--- config.mk ---
export PLATFORM = asap7
export DESIGN_NAME = pol_to_rect
export DESIGN_NICKNAME = d
export VERILOG_FILES = /design/src/rtl/pol_to_rect.sv
export SDC_FILE = /design/constraint.sdc
export NUM_CORES = 2
export LEC_CHECK = 0
export BUFFER_PORTS_ARGS = -buffer_cell BUFx4_ASAP7_75t_R
export CORE_ASPECT_RATIO = 0.9
export CORE_MARGIN = 2.5
export CORE_UTILIZATION = 58
export CORNER = TC
export DETAILED_ROUTE_END_ITERATION = 10
export PLACE_DENSITY = 0.77
export SLEW_MARGIN = 15
export SYNTH_ARGS = -nofsm -noshare
export SYNTH_HDL_FRONTEND = slang
export SYNTH_SLANG_ARGS = --single-unit
export TNS_END_PERCENT = 100
--- constraint.sdc ---
# times in ps, capacitances in fF
create_clock -name clk -period 760 [get_ports clk]
set_clock_uncertainty 10 [all_clocks]
set_input_delay 38 -clock clk [delete_from_list [all_inputs] [get_ports clk]]
set_output_delay 38 -clock clk [all_outputs]
set_load 2 [all_outputs]
--- src/rtl/pol_to_rect.sv ---
// Pipelined rotation-mode CORDIC: polar (magnitude, binary angle) -> signed real/imag.
// Define POL_TO_RECT_SAT_EN to clamp out-of-range results and drive sat_o; otherwise results wrap.

module pol_to_rect_rot #(
    parameter int XW    = 15,
    parameter int SHIFT = 1
) (
    input  logic                 clk,
    input  logic                 dir,
    input  logic signed [XW-1:0] x_i,
    input  logic signed [XW-1:0] y_i,
    output logic signed [XW-1:0] x_o,
    output logic signed [XW-1:0] y_o
);
    // dir=1 rotates counter-clockwise (residual angle still non-negative)
    always_ff @(posedge clk) begin
        if (dir) begin
            x_o <= x_i - (y_i >>> SHIFT);
            y_o <= y_i + (x_i >>> SHIFT);
        end else begin
            x_o <= x_i + (y_i >>> SHIFT);
            y_o <= y_i - (x_i >>> SHIFT);
        end
    end
endmodule

module pol_to_rect #(
    parameter int DATA_W = 8,
    parameter int ANG_W  = 16,
    parameter int ITER   = 12,
    parameter int GUARD  = 4
) (
    input  logic              clk,
    input  logic              rst_n,
    input  logic              val_i,
    input  logic [DATA_W-1:0] abs_i,
    input  logic [ANG_W-1:0]  angle_i,
    output logic              val_o,
    output logic [DATA_W-1:0] real_o,
    output logic [DATA_W-1:0] imag_o,
    output logic              sat_o
);
    localparam int XW = DATA_W + GUARD + 3;
    localparam int ZW = ANG_W;
    localparam int KW = 16;
    localparam int PW = XW + KW;
    localparam int SH = 15 + GUARD;
    localparam logic signed [KW-1:0] KS   = 16'sd19898;
    localparam logic signed [PW-1:0] RND  = PW'(1) << (14 + GUARD);
    localparam logic [ZW-1:0]        HALF = ZW'(1) << (ANG_W - 3);

    // atan(2^-i) in a 2^16-per-turn table, rescaled to ANG_W at elaboration
    function automatic logic [ZW-1:0] atan_ang(input int i);
        int unsigned t;
        case (i)
            0: t = 8192;   1: t = 4836;  2: t = 2555;  3: t = 1297;
            4: t = 651;    5: t = 326;   6: t = 163;   7: t = 81;
            8: t = 41;     9: t = 20;   10: t = 10;   11: t = 5;
            12: t = 3;    13: t = 1;    14: t = 1;    default: t = 0;
        endcase
        return ZW'((64'(t) << ANG_W) >> 16);
    endfunction

    logic [ITER+2:0]          vld_pipe;
    logic [ITER:0][XW-1:0]    xs, ys;
    logic [ITER-1:0][ZW-1:0]  zs;
    logic signed [XW-1:0]     mag, xq, yq;
    logic signed [PW-1:0]     prod_re, prod_im;
    logic [DATA_W-1:0]        real_c, imag_c;

    always_ff @(posedge clk or negedge rst_n) begin
        if (!rst_n) vld_pipe <= '0;
        else        vld_pipe <= {vld_pipe[ITER+1:0], val_i};
    end
    assign val_o = vld_pipe[ITER+2];

    assign mag = $signed({3'b000, abs_i, {GUARD{1'b0}}});

    always_comb begin
        xq = '0;
        yq = '0;
        case (angle_i[ANG_W-1 -: 2])
            2'b00:   xq = mag;
            2'b01:   yq = mag;
            2'b10:   xq = -mag;
            default: yq = -mag;
        endcase
    end

    // Quadrant fold fused with the i=0 micro-rotation: residual z is always >= 0 here
    always_ff @(posedge clk) begin
        xs[0] <= xq - yq;
        ys[0] <= yq + xq;
        zs[0] <= ZW'({2'b00, angle_i[ANG_W-3:0]}) - HALF;
    end

    for (genvar k = 1; k <= ITER; k++) begin : g_stage
        pol_to_rect_rot #(.XW(XW), .SHIFT(k)) u_rot (
            .clk (clk),
            .dir (~zs[k-1][ZW-1]),
            .x_i (xs[k-1]),
            .y_i (ys[k-1]),
            .x_o (xs[k]),
            .y_o (ys[k])
        );
        if (k < ITER) begin : g_z
            localparam logic [ZW-1:0] ATAN_K = atan_ang(k);
            always_ff @(posedge clk) begin
                if (!zs[k-1][ZW-1]) zs[k] <= zs[k-1] - ATAN_K;
                else                zs[k] <= zs[k-1] + ATAN_K;
            end
        end
    end

    always_ff @(posedge clk) begin
        prod_re <= $signed(xs[ITER]) * KS;
        prod_im <= $signed(ys[ITER]) * KS;
    end

`ifdef POL_TO_RECT_SAT_EN
    localparam logic signed [PW-1:0] MAXV = PW'(2**(DATA_W-1) - 1);
    localparam logic signed [PW-1:0] MINV = ~MAXV;

    logic signed [PW-1:0] re_q, im_q;
    logic                 sat_c;

    function automatic logic [DATA_W-1:0] clip(input logic signed [PW-1:0] v);
        if (v > MAXV)      return {1'b0, {(DATA_W-1){1'b1}}};
        else if (v < MINV) return {1'b1, {(DATA_W-1){1'b0}}};
        else               return v[DATA_W-1:0];
    endfunction

    assign re_q   = (prod_re + RND) >>> SH;
    assign im_q   = (prod_im + RND) >>> SH;
    assign real_c = clip(re_q);
    assign imag_c = clip(im_q);
    assign sat_c  = (re_q > MAXV) || (re_q < MINV) || (im_q > MAXV) || (im_q < MINV);

    always_ff @(posedge clk or negedge rst_n) begin
        if (!rst_n) sat_o <= 1'b0;
        else        sat_o <= vld_pipe[ITER+1] & sat_c;
    end
`else
    assign real_c = DATA_W'((prod_re + RND) >>> SH);
    assign imag_c = DATA_W'((prod_im + RND) >>> SH);
    assign sat_o  = 1'b0;
`endif

    // Data outputs only move on valid samples so they hold through bubbles
    always_ff @(posedge clk or negedge rst_n) begin
        if (!rst_n) begin
            real_o <= '0;
            imag_o <= '0;
        end else if (vld_pipe[ITER+1]) begin
            real_o <= real_c;
            imag_o <= imag_c;
        end
    end
endmodule

--- asap7_excerpts/config.mk ---
# Excerpt of asap7/config.mk
# The design's config.mk overrides what is set with ?=.
export DONT_USE_CELLS          = *x1p*_ASAP7* *xp*_ASAP7*
export DONT_USE_CELLS          += SDF* ICG*
export MIN_ROUTING_LAYER       ?= M2
export MIN_CLK_ROUTING_LAYER   ?= M4
export MAX_ROUTING_LAYER       ?= M7
--- asap7_excerpts/tech.lef ---
# Excerpt of asap7/lef/asap7_tech_1x_201209.lef
LAYER M1
  TYPE ROUTING ;
  DIRECTION VERTICAL ;
  PITCH 0.036 ;
  WIDTH 0.018 ;
END M1
LAYER M2
  TYPE ROUTING ;
  DIRECTION HORIZONTAL ;
  WIDTH 0.018 ;
  PITCH 0.045 0.036 ;
END M2
LAYER M3
  TYPE ROUTING ;
  DIRECTION VERTICAL ;
  PITCH 0.036 ;
  WIDTH 0.018 ;
END M3
LAYER M4
  TYPE ROUTING ;
  DIRECTION HORIZONTAL ;
  PITCH 0.048 ;
  WIDTH 0.024 ;
END M4
LAYER M5
  TYPE ROUTING ;
  DIRECTION VERTICAL ;
  PITCH 0.048 ;
  WIDTH 0.024 ;
END M5
LAYER M6
  TYPE ROUTING ;
  DIRECTION HORIZONTAL ;
  PITCH 0.064 ;
  WIDTH 0.032 ;
END M6
LAYER M7
  TYPE ROUTING ;
  DIRECTION VERTICAL ;
  PITCH 0.064 ;
  WIDTH 0.032 ;
  TYPE ROUTING ;
  DIRECTION VERTICAL ;
END M7
# Excerpt of asap7/lef/asap7sc7p5t_28_R_1x_220121a.lef
SITE asap7sc7p5t
  CLASS CORE ;
  SIZE 0.054 BY 0.270 ;
END asap7sc7p5t
--- asap7_excerpts/setRC.tcl ---
# Excerpt of asap7/setRC.tcl
# Resistance in kohm and capacitance in fF, per um of wire. Final timing uses extracted values instead.
set_layer_rc -layer M2 -resistance 4.62311E-02 -capacitance 1.84542E-01
set_layer_rc -layer M3 -resistance 3.63251E-02 -capacitance 1.53955E-01
set_layer_rc -layer M4 -resistance 2.03083E-02 -capacitance 1.89434E-01
set_layer_rc -layer M5 -resistance 1.93005E-02 -capacitance 1.71593E-01
set_layer_rc -layer M6 -resistance 1.18619E-02 -capacitance 1.76146E-01
set_layer_rc -layer M7 -resistance 1.25311E-02 -capacitance 1.47030E-01
set_wire_rc -signal -resistance 3.23151E-02 -capacitance 1.73323E-01
set_wire_rc -clock -resistance 5.13971E-02 -capacitance 1.44549E-01
--- asap7_excerpts/cells.lib ---
/* Excerpt of the cell library that the flow read, with its values unchanged. Cells: for some kinds
   of gate, the type with the most instances after synthesis. Some cells of the worst setup path
   after synthesis are included. Some of that path's arcs have their delay table, with only the
   index points near the path's slews and loads. Where several tables fit an arc's edges, the
   slowest sets its delay; tables that set no delay on this path are left out. Units and nominal
   conditions, the same in each file, are given once. Everything else is left out. */
/* asap7/lib/NLDM/asap7sc7p5t_AO_RVT_TT_nldm_211120.lib.gz */
library (asap7sc7p5t_AO_RVT_TT_nldm_211120) {
  delay_model : table_lookup;
  capacitive_load_unit (1,ff);
  leakage_power_unit : "1pW";
  time_unit : "1ps";
  voltage_unit : "1V";
  nom_temperature : 25;
  nom_voltage : 0.7;
  operating_conditions (PVT_0P7V_25C) {
    process : 1;
    temperature : 25;
    voltage : 0.7;
  }
  lu_table_template (delay_template_7x7_x1) {
    variable_1 : input_net_transition;
    variable_2 : total_output_net_capacitance;
  }
  cell (AO21x1_ASAP7_75t_R) {
    area : 0.08748;
    leakage_power () {
      value : 121.333;
    }
    pin (Y) {
      direction : output;
      function : "(A1 * A2) + (B)";
      max_capacitance : 46.08;
    }
    pin (A1) {
      direction : input;
      capacitance : 0.556025;
      rise_capacitance : 0.556025;
      fall_capacitance : 0.547479;
    }
    pin (A2) {
      direction : input;
      capacitance : 0.57002;
      rise_capacitance : 0.57002;
      fall_capacitance : 0.56961;
    }
    pin (B) {
      direction : input;
      capacitance : 0.570737;
      rise_capacitance : 0.56451;
      fall_capacitance : 0.570737;
    }
  }
  cell (AO221x1_ASAP7_75t_R) {
    area : 0.1458;
    pin (Y) {
      direction : output;
      function : "(A1 * A2) + (B1 * B2) + (C)";
      max_capacitance : 46.08;
      timing () {
        related_pin : "B2";
        timing_sense : positive_unate;
        timing_type : combinational;
        when : "(A1 * !A2 * B1 * !C)";
        cell_fall (delay_template_7x7_x1) {
          index_1 ("10, 20");
          index_2 ("0.72, 1.44");
          values ( \
            "28.7274, 32.323", \
            "31.5795, 35.1808" \
          );
        }
      }
    }
    pin (A1) {
      direction : input;
      capacitance : 0.47191;
      rise_capacitance : 0.464921;
      fall_capacitance : 0.47191;
    }
    pin (A2) {
      direction : input;
      capacitance : 0.437606;
      rise_capacitance : 0.435392;
      fall_capacitance : 0.437606;
    }
    pin (B1) {
      direction : input;
      capacitance : 0.517836;
      rise_capacitance : 0.517645;
      fall_capacitance : 0.517836;
    }
    pin (B2) {
      direction : input;
      capacitance : 0.484954;
      rise_capacitance : 0.484954;
      fall_capacitance : 0.479405;
    }
    pin (C) {
      direction : input;
      capacitance : 0.481658;
      rise_capacitance : 0.475252;
      fall_capacitance : 0.481658;
    }
  }
}
/* asap7/lib/NLDM/asap7sc7p5t_INVBUF_RVT_TT_nldm_220122.lib.gz */
library (asap7sc7p5t_INVBUF_RVT_TT_nldm_211120) {
  cell (INVx1_ASAP7_75t_R) {
    area : 0.04374;
    leakage_power () {
      value : 51.1588;
    }
    pin (Y) {
      direction : output;
      function : "!A";
      max_capacitance : 46.08;
    }
    pin (A) {
      direction : input;
      capacitance : 0.619928;
      rise_capacitance : 0.619928;
      fall_capacitance : 0.619647;
    }
  }
}
/* asap7/lib/NLDM/asap7sc7p5t_OA_RVT_TT_nldm_211120.lib.gz */
library (asap7sc7p5t_OA_RVT_TT_nldm_211120) {
  lu_table_template (delay_template_7x7_x1) {
    variable_1 : input_net_transition;
    variable_2 : total_output_net_capacitance;
  }
  cell (OA21x2_ASAP7_75t_R) {
    area : 0.10206;
    pin (Y) {
      direction : output;
      function : "(A1 * B) + (A2 * B)";
      max_capacitance : 92.16;
      timing () {
        related_pin : "A1";
        timing_sense : positive_unate;
        timing_type : combinational;
        cell_fall (delay_template_7x7_x1) {
          index_1 ("40, 80, 160");
          index_2 ("1.44, 2.88, 5.76");
          values ( \
            "32.2388, 35.7356, 41.5246", \
            "39.1001, 42.8197, 48.804", \
            "49.133, 53.105, 59.41" \
          );
        }
      }
    }
    pin (A1) {
      direction : input;
      capacitance : 0.554684;
      rise_capacitance : 0.547145;
      fall_capacitance : 0.554684;
    }
    pin (A2) {
      direction : input;
      capacitance : 0.584891;
      rise_capacitance : 0.583924;
      fall_capacitance : 0.584891;
    }
    pin (B) {
      direction : input;
      capacitance : 0.572654;
      rise_capacitance : 0.572654;
      fall_capacitance : 0.565111;
    }
  }
}
/* asap7/lib/NLDM/asap7sc7p5t_SEQ_RVT_TT_nldm_220123.lib */
library (asap7sc7p5t_SEQ_RVT_TT_nldm_220123) {
  cell (DFFHQNx1_ASAP7_75t_R) {
    area : 0.2916;
    leakage_power () {
      value : 229.737;
    }
    pin (QN) {
      direction : output;
      function : "IQN";
      max_capacitance : 46.08;
    }
    pin (CLK) {
      direction : input;
      capacitance : 0.474736;
      rise_capacitance : 0.474467;
      fall_capacitance : 0.474736;
    }
    pin (D) {
      direction : input;
      capacitance : 0.558822;
      rise_capacitance : 0.558822;
      fall_capacitance : 0.555706;
    }
    ff (IQN,IQNN) {
      clocked_on : "CLK";
      next_state : "!D";
    }
  }
}
/* asap7/lib/NLDM/asap7sc7p5t_SIMPLE_RVT_TT_nldm_211120.lib.gz */
library (asap7sc7p5t_SIMPLE_RVT_TT_nldm_211120) {
  lu_table_template (delay_template_7x7_x1) {
    variable_1 : input_net_transition;
    variable_2 : total_output_net_capacitance;
  }
  cell (AND5x1_ASAP7_75t_R) {
    area : 0.11664;
    pin (Y) {
      direction : output;
      function : "(A * B * C * D * E)";
      max_capacitance : 368.64;
      timing () {
        related_pin : "E";
        timing_sense : positive_unate;
        timing_type : combinational;
        cell_rise (delay_template_7x7_x1) {
          index_1 ("5, 10, 20");
          index_2 ("5.76, 11.52");
          values ( \
            "60.6385, 84.1885", \
            "61.6169, 85.1596", \
            "63.2084, 86.7433" \
          );
        }
      }
    }
    pin (A) {
      direction : input;
      capacitance : 0.515454;
      rise_capacitance : 0.513543;
      fall_capacitance : 0.515454;
    }
    pin (B) {
      direction : input;
      capacitance : 0.467662;
      rise_capacitance : 0.467662;
      fall_capacitance : 0.45698;
    }
    pin (C) {
      direction : input;
      capacitance : 0.466734;
      rise_capacitance : 0.466734;
      fall_capacitance : 0.454886;
    }
    pin (D) {
      direction : input;
      capacitance : 0.468173;
      rise_capacitance : 0.468173;
      fall_capacitance : 0.455267;
    }
    pin (E) {
      direction : input;
      capacitance : 0.505024;
      rise_capacitance : 0.505024;
      fall_capacitance : 0.491115;
    }
  }
  cell (FAx1_ASAP7_75t_R) {
    area : 0.20412;
    pin (CON) {
      direction : output;
      function : "(!A * !B) + (!A * !CI) + (!B * !CI)";
      max_capacitance : 46.08;
    }
    pin (SN) {
      direction : output;
      function : "(A * B * !CI) + (A * !B * CI) + (!A * B * CI) + (!A * !B * !CI)";
      max_capacitance : 46.08;
      timing () {
        related_pin : "A";
        timing_sense : positive_unate;
        timing_type : combinational;
        when : "(!B * CI)";
        cell_rise (delay_template_7x7_x1) {
          index_1 ("10, 20, 40");
          index_2 ("1.44, 2.88, 5.76");
          values ( \
            "49.2783, 74.8086, 125.671", \
            "51.7183, 77.3553, 128.314", \
            "56.042, 81.7911, 133.072" \
          );
        }
      }
    }
    pin (A) {
      direction : input;
      capacitance : 1.82696;
      rise_capacitance : 1.82329;
      fall_capacitance : 1.82696;
    }
    pin (B) {
      direction : input;
      capacitance : 1.99671;
      rise_capacitance : 1.99586;
      fall_capacitance : 1.99671;
    }
    pin (CI) {
      direction : input;
      capacitance : 1.49446;
      rise_capacitance : 1.4923;
      fall_capacitance : 1.49446;
    }
  }
  cell (OR3x1_ASAP7_75t_R) {
    area : 0.08748;
    pin (Y) {
      direction : output;
      function : "(A) + (B) + (C)";
      max_capacitance : 46.08;
      timing () {
        related_pin : "B";
        timing_sense : positive_unate;
        timing_type : combinational;
        cell_fall (delay_template_7x7_x1) {
          index_1 ("10, 20");
          index_2 ("0.72, 1.44");
          values ( \
            "28.5706, 32.1562", \
            "30.9661, 34.5532" \
          );
        }
      }
    }
    pin (A) {
      direction : input;
      capacitance : 0.591509;
      rise_capacitance : 0.591509;
      fall_capacitance : 0.589412;
    }
    pin (B) {
      direction : input;
      capacitance : 0.553062;
      rise_capacitance : 0.541743;
      fall_capacitance : 0.553062;
    }
    pin (C) {
      direction : input;
      capacitance : 0.553348;
      rise_capacitance : 0.540973;
      fall_capacitance : 0.553348;
    }
  }
  cell (XNOR2x2_ASAP7_75t_R) {
    area : 0.16038;
    leakage_power () {
      value : 236.537;
    }
    pin (Y) {
      direction : output;
      function : "(A * B) + (!A * !B)";
      max_capacitance : 92.16;
      timing () {
        related_pin : "B";
        timing_sense : negative_unate;
        timing_type : combinational;
        when : "!A";
        cell_rise (delay_template_7x7_x1) {
          index_1 ("10, 20, 40");
          index_2 ("1.44, 2.88");
          values ( \
            "29.7374, 33.0178", \
            "32.7222, 36.0274", \
            "37.669, 40.9712" \
          );
        }
      }
    }
    pin (A) {
      direction : input;
      capacitance : 0.972655;
      rise_capacitance : 0.968393;
      fall_capacitance : 0.972655;
    }
    pin (B) {
      direction : input;
      capacitance : 0.940348;
      rise_capacitance : 0.940348;
      fall_capacitance : 0.83577;
    }
  }
}
* Word level (Yosys, flattened, before mapping)
Index checks and enable logic that the tools add are counted.
** Word-level totals
- Logic and storage cells :: 162
- Input bits :: 27
- Bits in registers :: 664
** Cells by class
- Reduce and logical (&&, ||, !) cells :: 2
- $mul :: 2
- Equal/unequal tests :: 2
- $add $sub $neg :: 76
- Muxes and demuxes :: 37
** Operators with widths (number)
- 15-bit 2-to-1 mux :: 24
- 16-bit 2-to-1 mux :: 11
- 15-bit one-hot mux with 2 select lines :: 2
- 27-bit by 20-bit adder with 27-bit output (second input constant) :: 2
- 15-bit by 15-bit multiplier with 26-bit output (second input constant) :: 2
- 15-bit by 10-bit adder with 15-bit output :: 2
- 15-bit by 11-bit adder with 15-bit output :: 2
- 15-bit by 12-bit adder with 15-bit output :: 2
- 15-bit by 13-bit adder with 15-bit output :: 2
- 15-bit by 14-bit adder with 15-bit output :: 2
- 15-bit by 3-bit adder with 15-bit output :: 2
- 15-bit by 4-bit adder with 15-bit output :: 2
- 15-bit by 5-bit adder with 15-bit output :: 2
- 15-bit by 6-bit adder with 15-bit output :: 2
- 15-bit by 7-bit adder with 15-bit output :: 2
- 15-bit by 8-bit adder with 15-bit output :: 2
- 15-bit by 9-bit adder with 15-bit output :: 2
- 15-bit by 10-bit subtractor with 15-bit output :: 2
- 15-bit by 11-bit subtractor with 15-bit output :: 2
- 15-bit by 12-bit subtractor with 15-bit output :: 2
- 15-bit by 13-bit subtractor with 15-bit output :: 2
- 15-bit by 14-bit subtractor with 15-bit output :: 2
- 15-bit by 3-bit subtractor with 15-bit output :: 2
- 15-bit by 4-bit subtractor with 15-bit output :: 2
- 35 further kinds :: 40

* Logic depth before layout (Yosys ltp)
- Word-level depth :: 4
- Mapped depth :: 24
- Gate-level depth less buffers :: 22

* Cells and area by module
A second synthesis with hierarchy kept.
** Unflattened totals
- Cells, all modules :: 6527
- Area total of the unflattened synthesis :: 808.913 um2
** By module, submodules not included
- pol_to_rect :: instances 1, cells each 2261, seq. area each 72.404 um2, area an instance 292.271 um2
- pol_to_rect_rot (g_stage[4].u_rot) :: instances 1, cells each 424, seq. area each 8.748 um2, area an instance 50.738 um2
- pol_to_rect_rot (g_stage[1].u_rot) :: instances 1, cells each 368, seq. area each 8.748 um2, area an instance 46.481 um2
- pol_to_rect_rot (g_stage[2].u_rot) :: instances 1, cells each 383, seq. area each 8.748 um2, area an instance 45.869 um2
- pol_to_rect_rot (g_stage[7].u_rot) :: instances 1, cells each 381, seq. area each 8.748 um2, area an instance 45.606 um2
- pol_to_rect_rot (g_stage[8].u_rot) :: instances 1, cells each 371, seq. area each 8.748 um2, area an instance 44.556 um2
- pol_to_rect_rot (g_stage[6].u_rot) :: instances 1, cells each 355, seq. area each 8.748 um2, area an instance 43.055 um2
- pol_to_rect_rot (g_stage[3].u_rot) :: instances 1, cells each 345, seq. area each 8.748 um2, area an instance 42.996 um2
- pol_to_rect_rot (g_stage[10].u_rot) :: instances 1, cells each 346, seq. area each 8.748 um2, area an instance 41.466 um2
- pol_to_rect_rot (g_stage[5].u_rot) :: instances 1, cells each 332, seq. area each 8.748 um2, area an instance 41.247 um2
- pol_to_rect_rot (g_stage[12].u_rot) :: instances 1, cells each 334, seq. area each 8.748 um2, area an instance 39.730 um2
- pol_to_rect_rot (g_stage[9].u_rot) :: instances 1, cells each 322, seq. area each 8.748 um2, area an instance 38.739 um2
- pol_to_rect_rot (g_stage[11].u_rot) :: instances 1, cells each 305, seq. area each 8.748 um2, area an instance 36.158 um2

* Worst setup path before layout
Ideal clock, no wire load.
- Path kind :: register to register
- Start :: reg g_stage[12].u_rot.y_o[4] (netlist name)
- End :: reg prod_im[24]
- Path slack :: -87.4 ps
- Arrival time :: 819.4 ps
- Cell stages (with the launch flop) :: 22
- Data required time :: 732.0 ps
- Setup time :: 18.0 ps
- Cells stage by stage :: DFFHQNx1 > BUFx2 > BUFx2 > XOR2x2 > FAx1 > XNOR2x2 > FAx1 > INVx1 > FAx1 > INVx1 > FAx1 > OA21x2 > OR3x1 > AO221x1 > MAJx2 > OAI21x1 > AO21x1 > AND5x1 > NOR2x1 > MAJx2 > MAJx2 > XNOR2x2
** On the way
- Word-level cells in the longest chain between the ends :: 1
** RTL lines
- 15-bit by 15-bit multiplier with 26-bit output :: line 117 : prod_im <= $signed(ys[ITER]) * KS;
- to (signal assigned) :: line 117
- to (decl) :: line 68 : logic signed [PW-1:0] prod_re, prod_im;
No other way between the ends.
A chain may end at the register's enable or synchronous reset.

* Worst setup path after layout
- Start :: reg g_stage[12].u_rot.y_o[8] (netlist name)
- End :: reg prod_im[24]
** On the way
- Word-level cells in the longest chain between the ends :: 1
** RTL lines (line)
- 15-bit by 15-bit multiplier with 26-bit output :: 117
No other way between the ends.

* Cells and area after synthesis, for the excerpt's cell types
** Instances and area
- INVx1 :: number 670, total area 29.306 um2
- XNOR2x2 :: number 653, total area 104.728 um2
- DFFHQNx1 :: number 558, total area 162.713 um2
- AO21x1 :: number 341, total area 29.831 um2
- FAx1 :: number 311, total area 63.481 um2
- OA21x2 :: number 203, total area 20.718 um2
- OR3x1 :: number 95, total area 8.311 um2
- AO221x1 :: number 18, total area 2.624 um2
- AND5x1 :: number 8, total area 0.933 um2
- other types (41) :: number 1656, total area 191.042 um2
- all cells :: number 4513, total area 613.687 um2

* Cell delays on the worst setup path before layout
Ideal clock, no wire load.
** Launch
- Path kind :: register to register
- Launch clock arrival :: 0.0 ps
** Arcs
- DFFHQNx1 :: timing arc CLK to QN, transitions rise to fall, slew at the input 0.0 ps, fanout 6, load capacitance 4.43 fF, cell delay 63.9 ps
- BUFx2 :: timing arc A to Y, transitions fall to fall, slew at the input 44.8 ps, fanout 10, load capacitance 6.49 fF, cell delay 41.1 ps
- BUFx2 :: timing arc A to Y, transitions fall to fall, slew at the input 26.7 ps, fanout 10, load capacitance 8.63 fF, cell delay 39.1 ps
- XOR2x2 :: timing arc B to Y, transitions fall to rise, slew at the input 33.2 ps, fanout 3, load capacitance 3.29 fF, cell delay 46.4 ps
- FAx1 :: timing arc A to SN, transitions rise to rise, slew at the input 20.9 ps, fanout 2, load capacitance 1.59 fF, cell delay 54.5 ps
- XNOR2x2 :: timing arc A to Y, transitions rise to fall, slew at the input 58.2 ps, fanout 1, load capacitance 2.00 fF, cell delay 47.6 ps
- FAx1 :: timing arc B to CON, transitions fall to rise, slew at the input 14.3 ps, fanout 1, load capacitance 0.62 fF, cell delay 22.6 ps
- FAx1 :: timing arc CON to SN, transitions rise to fall, slew at the input 39.5 ps, fanout 1, load capacitance 0.62 fF, cell delay 17.5 ps
- INVx1 :: timing arc A to Y, transitions fall to rise, slew at the input 31.6 ps, fanout 1, load capacitance 2.00 fF, cell delay 21.1 ps
- FAx1 :: timing arc B to SN, transitions rise to fall, slew at the input 25.2 ps, fanout 1, load capacitance 0.62 fF, cell delay 40.8 ps
- INVx1 :: timing arc A to Y, transitions fall to rise, slew at the input 29.9 ps, fanout 1, load capacitance 1.49 fF, cell delay 18.2 ps
- FAx1 :: timing arc CI to SN, transitions rise to fall, slew at the input 21.0 ps, fanout 5, load capacitance 3.93 fF, cell delay 102.2 ps
- OA21x2 :: timing arc A1 to Y, transitions fall to fall, slew at the input 81.8 ps, fanout 2, load capacitance 1.11 fF, cell delay 38.5 ps
- OR3x1 :: timing arc B to Y, transitions fall to fall, slew at the input 12.2 ps, fanout 1, load capacitance 0.48 fF, cell delay 27.9 ps
- AO221x1 :: timing arc B2 to Y, transitions fall to fall, slew at the input 11.5 ps, fanout 1, load capacitance 0.96 fF, cell delay 30.3 ps
- MAJx2 :: timing arc C to Y, transitions fall to fall, slew at the input 13.8 ps, fanout 1, load capacitance 0.95 fF, cell delay 28.6 ps
- OAI21x1 :: timing arc A2 to Y, transitions fall to rise, slew at the input 11.8 ps, fanout 4, load capacitance 2.22 fF, cell delay 18.1 ps
- AO21x1 :: timing arc B to Y, transitions rise to rise, slew at the input 30.1 ps, fanout 1, load capacitance 0.51 fF, cell delay 19.6 ps
- AND5x1 :: timing arc E to Y, transitions rise to rise, slew at the input 9.5 ps, fanout 1, load capacitance 0.96 fF, cell delay 41.9 ps
- NOR2x1 :: timing arc A to Y, transitions rise to fall, slew at the input 18.8 ps, fanout 1, load capacitance 0.96 fF, cell delay 14.2 ps
- MAJx2 :: timing arc C to Y, transitions fall to fall, slew at the input 14.2 ps, fanout 1, load capacitance 0.96 fF, cell delay 28.7 ps
- MAJx2 :: timing arc C to Y, transitions fall to fall, slew at the input 12.7 ps, fanout 1, load capacitance 0.84 fF, cell delay 28.0 ps
- XNOR2x2 :: timing arc B to Y, transitions fall to rise, slew at the input 12.6 ps, fanout 1, load capacitance 0.56 fF, cell delay 28.5 ps
** End of the path
- Arrival time :: 819.4 ps
- Data required time :: 732.0 ps
- Path slack :: -87.4 ps

==> flow_summary_export.csv <==
group,metric,value,unit
outcome,status,"finished, violations left",
outcome,violations,"negative setup slack",
cts,root_buffer,"BUFx8",
setup_path,reg2reg_depth,23,
synth,ys_warn_count,1,
cts,clk_path_buf_depth,3,
cts,cts.sinks,589,
setup_path,start_kind,"flop",
drt,drt_iter0_drc,934,
job,max_cap_viol_count,0,
sta,max_slew.worst_pin.slew,169,ps
cells_and_area,final_common_cell,"INVx1",
synth,yosysUniqueCellTypes,50,
drt,ant_nets,0,
setup_path,crit_fanout,4,
drt,drc_errors,0,
setup_path,r2r-end,"prod_im[24]",
drt,wl,9450,um
sta,setup_tns,-102,ps
drt,routedWlPerCell,1.87,um
cts,tritoncts,"built",
drt,firstDrtPassIters,5,
cells_and_area,layout_common_cells,"INVx1, XNOR2x2, DFFHQNx1, AO21x1, FAx1",
setup_path,r2r_start,"g_stage[12].u_rot.y_o[8]",
setup_path,arrival,852,ps
synth,async_flop_share,5.26,%
placement,place_congestion,0.575,
global_routing,overflow,0,
setup_path,crit_type,"reg -> reg",
sta,fmax,1.28,GHz
global_routing,grt_pass1_wl,15700,um
synth,syn_inst,4513,
cells_and_area,drive_gt1_share,42.4,%
hold_path,hold_class,"in -> reg",
die,die_w,39.3,um
cells_and_area,fillerInstances,4905,
die,fp-row-count,113,
hold_path,hold-path-endpoint,"xs[8]",
sta,finalHoldViolations,0,
cells_and_area,finalNetCount,5077,
sta,relSlewSlack,47.0,%
die,die_y,35.9,um
sta,setup_viol,9,
hold_path,hold_depth,5,
global_routing,track_usage,8.11,%
synth,yosysSeqAreaShare,28.4,%
synth,synth_seq_cells,589,
global_routing,grt_max_degree,43,
setup_path,worst-endpoint-required,831,ps
die,dieArea,0.00141,sq mm
synth,syn_area,614,sq um
cts,clk_pin_slew,21,ps
synth,syn_area_per_cell,0.136,sq um
drt,via_per_inst,7.08,
die,start_util,58.8,%
sta,setup_ws,-21.2,ps
cells_and_area,antennaDiodeCount,0,
sta,fin_crit_sh,103,%
sta,min_period,781,ps
die,coreArea,0.00104,sq mm
placement,portBuffers,43,
sta,slew_violations,0,
cts,clk_latency,100,ps
placement,dp_hpwl,7680,um
cts,cts_made_buffers,35,
cts,htreeDepth,2,
setup_path,r2r_slack,-21,ps
synth,synthFlopType,"DFFHQNx1",
die,ioPinCount,45,
drt,vias,35700,
cells_and_area,regArea,174,sq um
setup_path,critPathCaptureType,"flop",
sta,rsz0062_at_grt,"yes",
hold_path,min_from,"abs_i[4]",
global_routing,grt_pass1_vias,33600,
setup_path,startpoint,"g_stage[12].u_rot.y_o[8]",
cells_and_area,syn_to_final_growth,6.78,%
cells_and_area,multi_input_area,395,sq um
## layout make-up
class | count | share of cell area [%]
tie | 32 | 0.214
clock inverter | 17 | 0.478
timing repair buffer | 345 | 4.60
tap | 283 | 1.26
inverter | 677 | 4.54
sequential | 589 | 26.6
multi-input combinational | 3059 | 60.3
clock buffer | 44 | 1.96
## worst max-delay path by stage
stage | end | slack, ps | cells after the start
final | prod_im[24] | -21 | 23
after global routing | prod_im[24] | -50 | 23
after CTS | prod_im[24] | -22 | 22
after detailed placement | prod_im[24] | -41 | 22
after global placement | prod_im[24] | -30 | 21
after floorplan | prod_im[26] | -56 | 21
## synthesized netlist by cell type, types with 3 or more instances
cell | n | area, sq um
XOR2x2 | 236 | 37.8
OA21x2 | 203 | 20.7
XNOR2x2 | 653 | 105
NAND3x1 | 9 | 1.44
INVx2 | 7 | 0.408
NOR3x1 | 8 | 1.28
OA211x2 | 60 | 7.00
BUFx3 | 7 | 0.612
MAJx2 | 171 | 22.4
FAx1 | 311 | 63.5
AO21x1 | 341 | 29.8
OA22x2 | 6 | 0.875
INVx1 | 670 | 29.3
AND2x2 | 159 | 13.9
DFFASRHQNx1 | 31 | 11.8
AOI21x1 | 28 | 3.27
OAI21x1 | 45 | 5.25
AOI22x1 | 5 | 0.729
BUFx2 | 170 | 12.4
AO31x2 | 10 | 2.33
AND5x1 | 8 | 0.933
AOI211x1 | 3 | 0.525
OR4x1 | 60 | 6.12
OA31x2 | 8 | 1.75
NOR2x1 | 150 | 13.1
AO22x1 | 24 | 3.15
DFFHQNx1 | 558 | 163
XNOR2x1 | 5 | 0.875
BUFx6f | 7 | 1.02
AND4x1 | 55 | 5.61
OR5x1 | 4 | 0.467
AO221x1 | 18 | 2.62
OAI22x1 | 10 | 1.46
OR3x1 | 95 | 8.31
AND3x1 | 105 | 9.19
AO32x1 | 31 | 3.62
OA33x2 | 5 | 0.729
NAND2x1 | 143 | 12.5
OR2x2 | 80 | 7.00
## stage by stage
step	cell area (sq um)	cells	worst slack, ps	utilization (%)	hold WS [ps]
2_1_floorplan	616	4543	-55.9	-	6.84
6_report	655	5046	-21.2	62.7	9.69
5_1_grt	655	5046	-49.6	62.7	6.49
4_1_cts	655	5045	-21.7	62.7	2.38
3_5_place_dp	630	4854	-41.3	60.3	33.5
3_3_place_gp	630	4854	-29.6	60.3	32.7
## metal layers
metal / GRT usage, % / wire [um] / share of wire [%]
M7: 0 / 0 / 0
M6: 0 / 0 / 0
M5: 1.15 / 176 / 1.9
M4: 1.16 / 565 / 6.0
M3: 18.0 / 5070 / 54
M2: 18.6 / 3640 / 38
## kinds of logic after synthesis
group	synth area share, %
other	0.0143
and+or+nand+nor	13.1
AOI/OAI and AO/OA	13.9
xor gates and xnor gates	23.4
adders and majority gates	14.0
buffers and inverters	7.17
DFF	28.4
## flip-flops by register name (all words and copies together) (netlist names)
signal,count
g_stage.u_rot.x_o,174
g_stage.u_rot.y_o,176
imag_o,8
prod_im,9
prod_re,9
real_o,8
vld_pipe,15
xs,8
ys,9
zs,173
## what timing repair did
action                                  in CTS  in global routing
resized for setup                            0                  1
pin swaps                                    9                 11
endpoints found under the hold margin       63                  0
endpoints found under the setup margin      11                 12
setup buffers                               14                  1
hold buffers                               116                  0
## critical path: stages (launching register included)
cell	delay, ps
DFFHQNx1	66
BUFx3	29
BUFx3	17
XOR2x2	33
OAI22x1	11
AO21x1	30
FAx1	58
FAx1	50
INVx1	21
FAx1	40
INVx1	18
FAx1	58
BUFx3	27
OA31x2	25
OR3x1	29
AO221x1	30
MAJx2	30
OAI21x1	20
AO21x1	22
AND5x1	38
NOR2x1	14
MAJx2	29
MAJx2	28
XNOR2x2	29
Power is not shown: default switching activity piles up to over one toggle a cycle in this logic, so the estimate is an artifact.
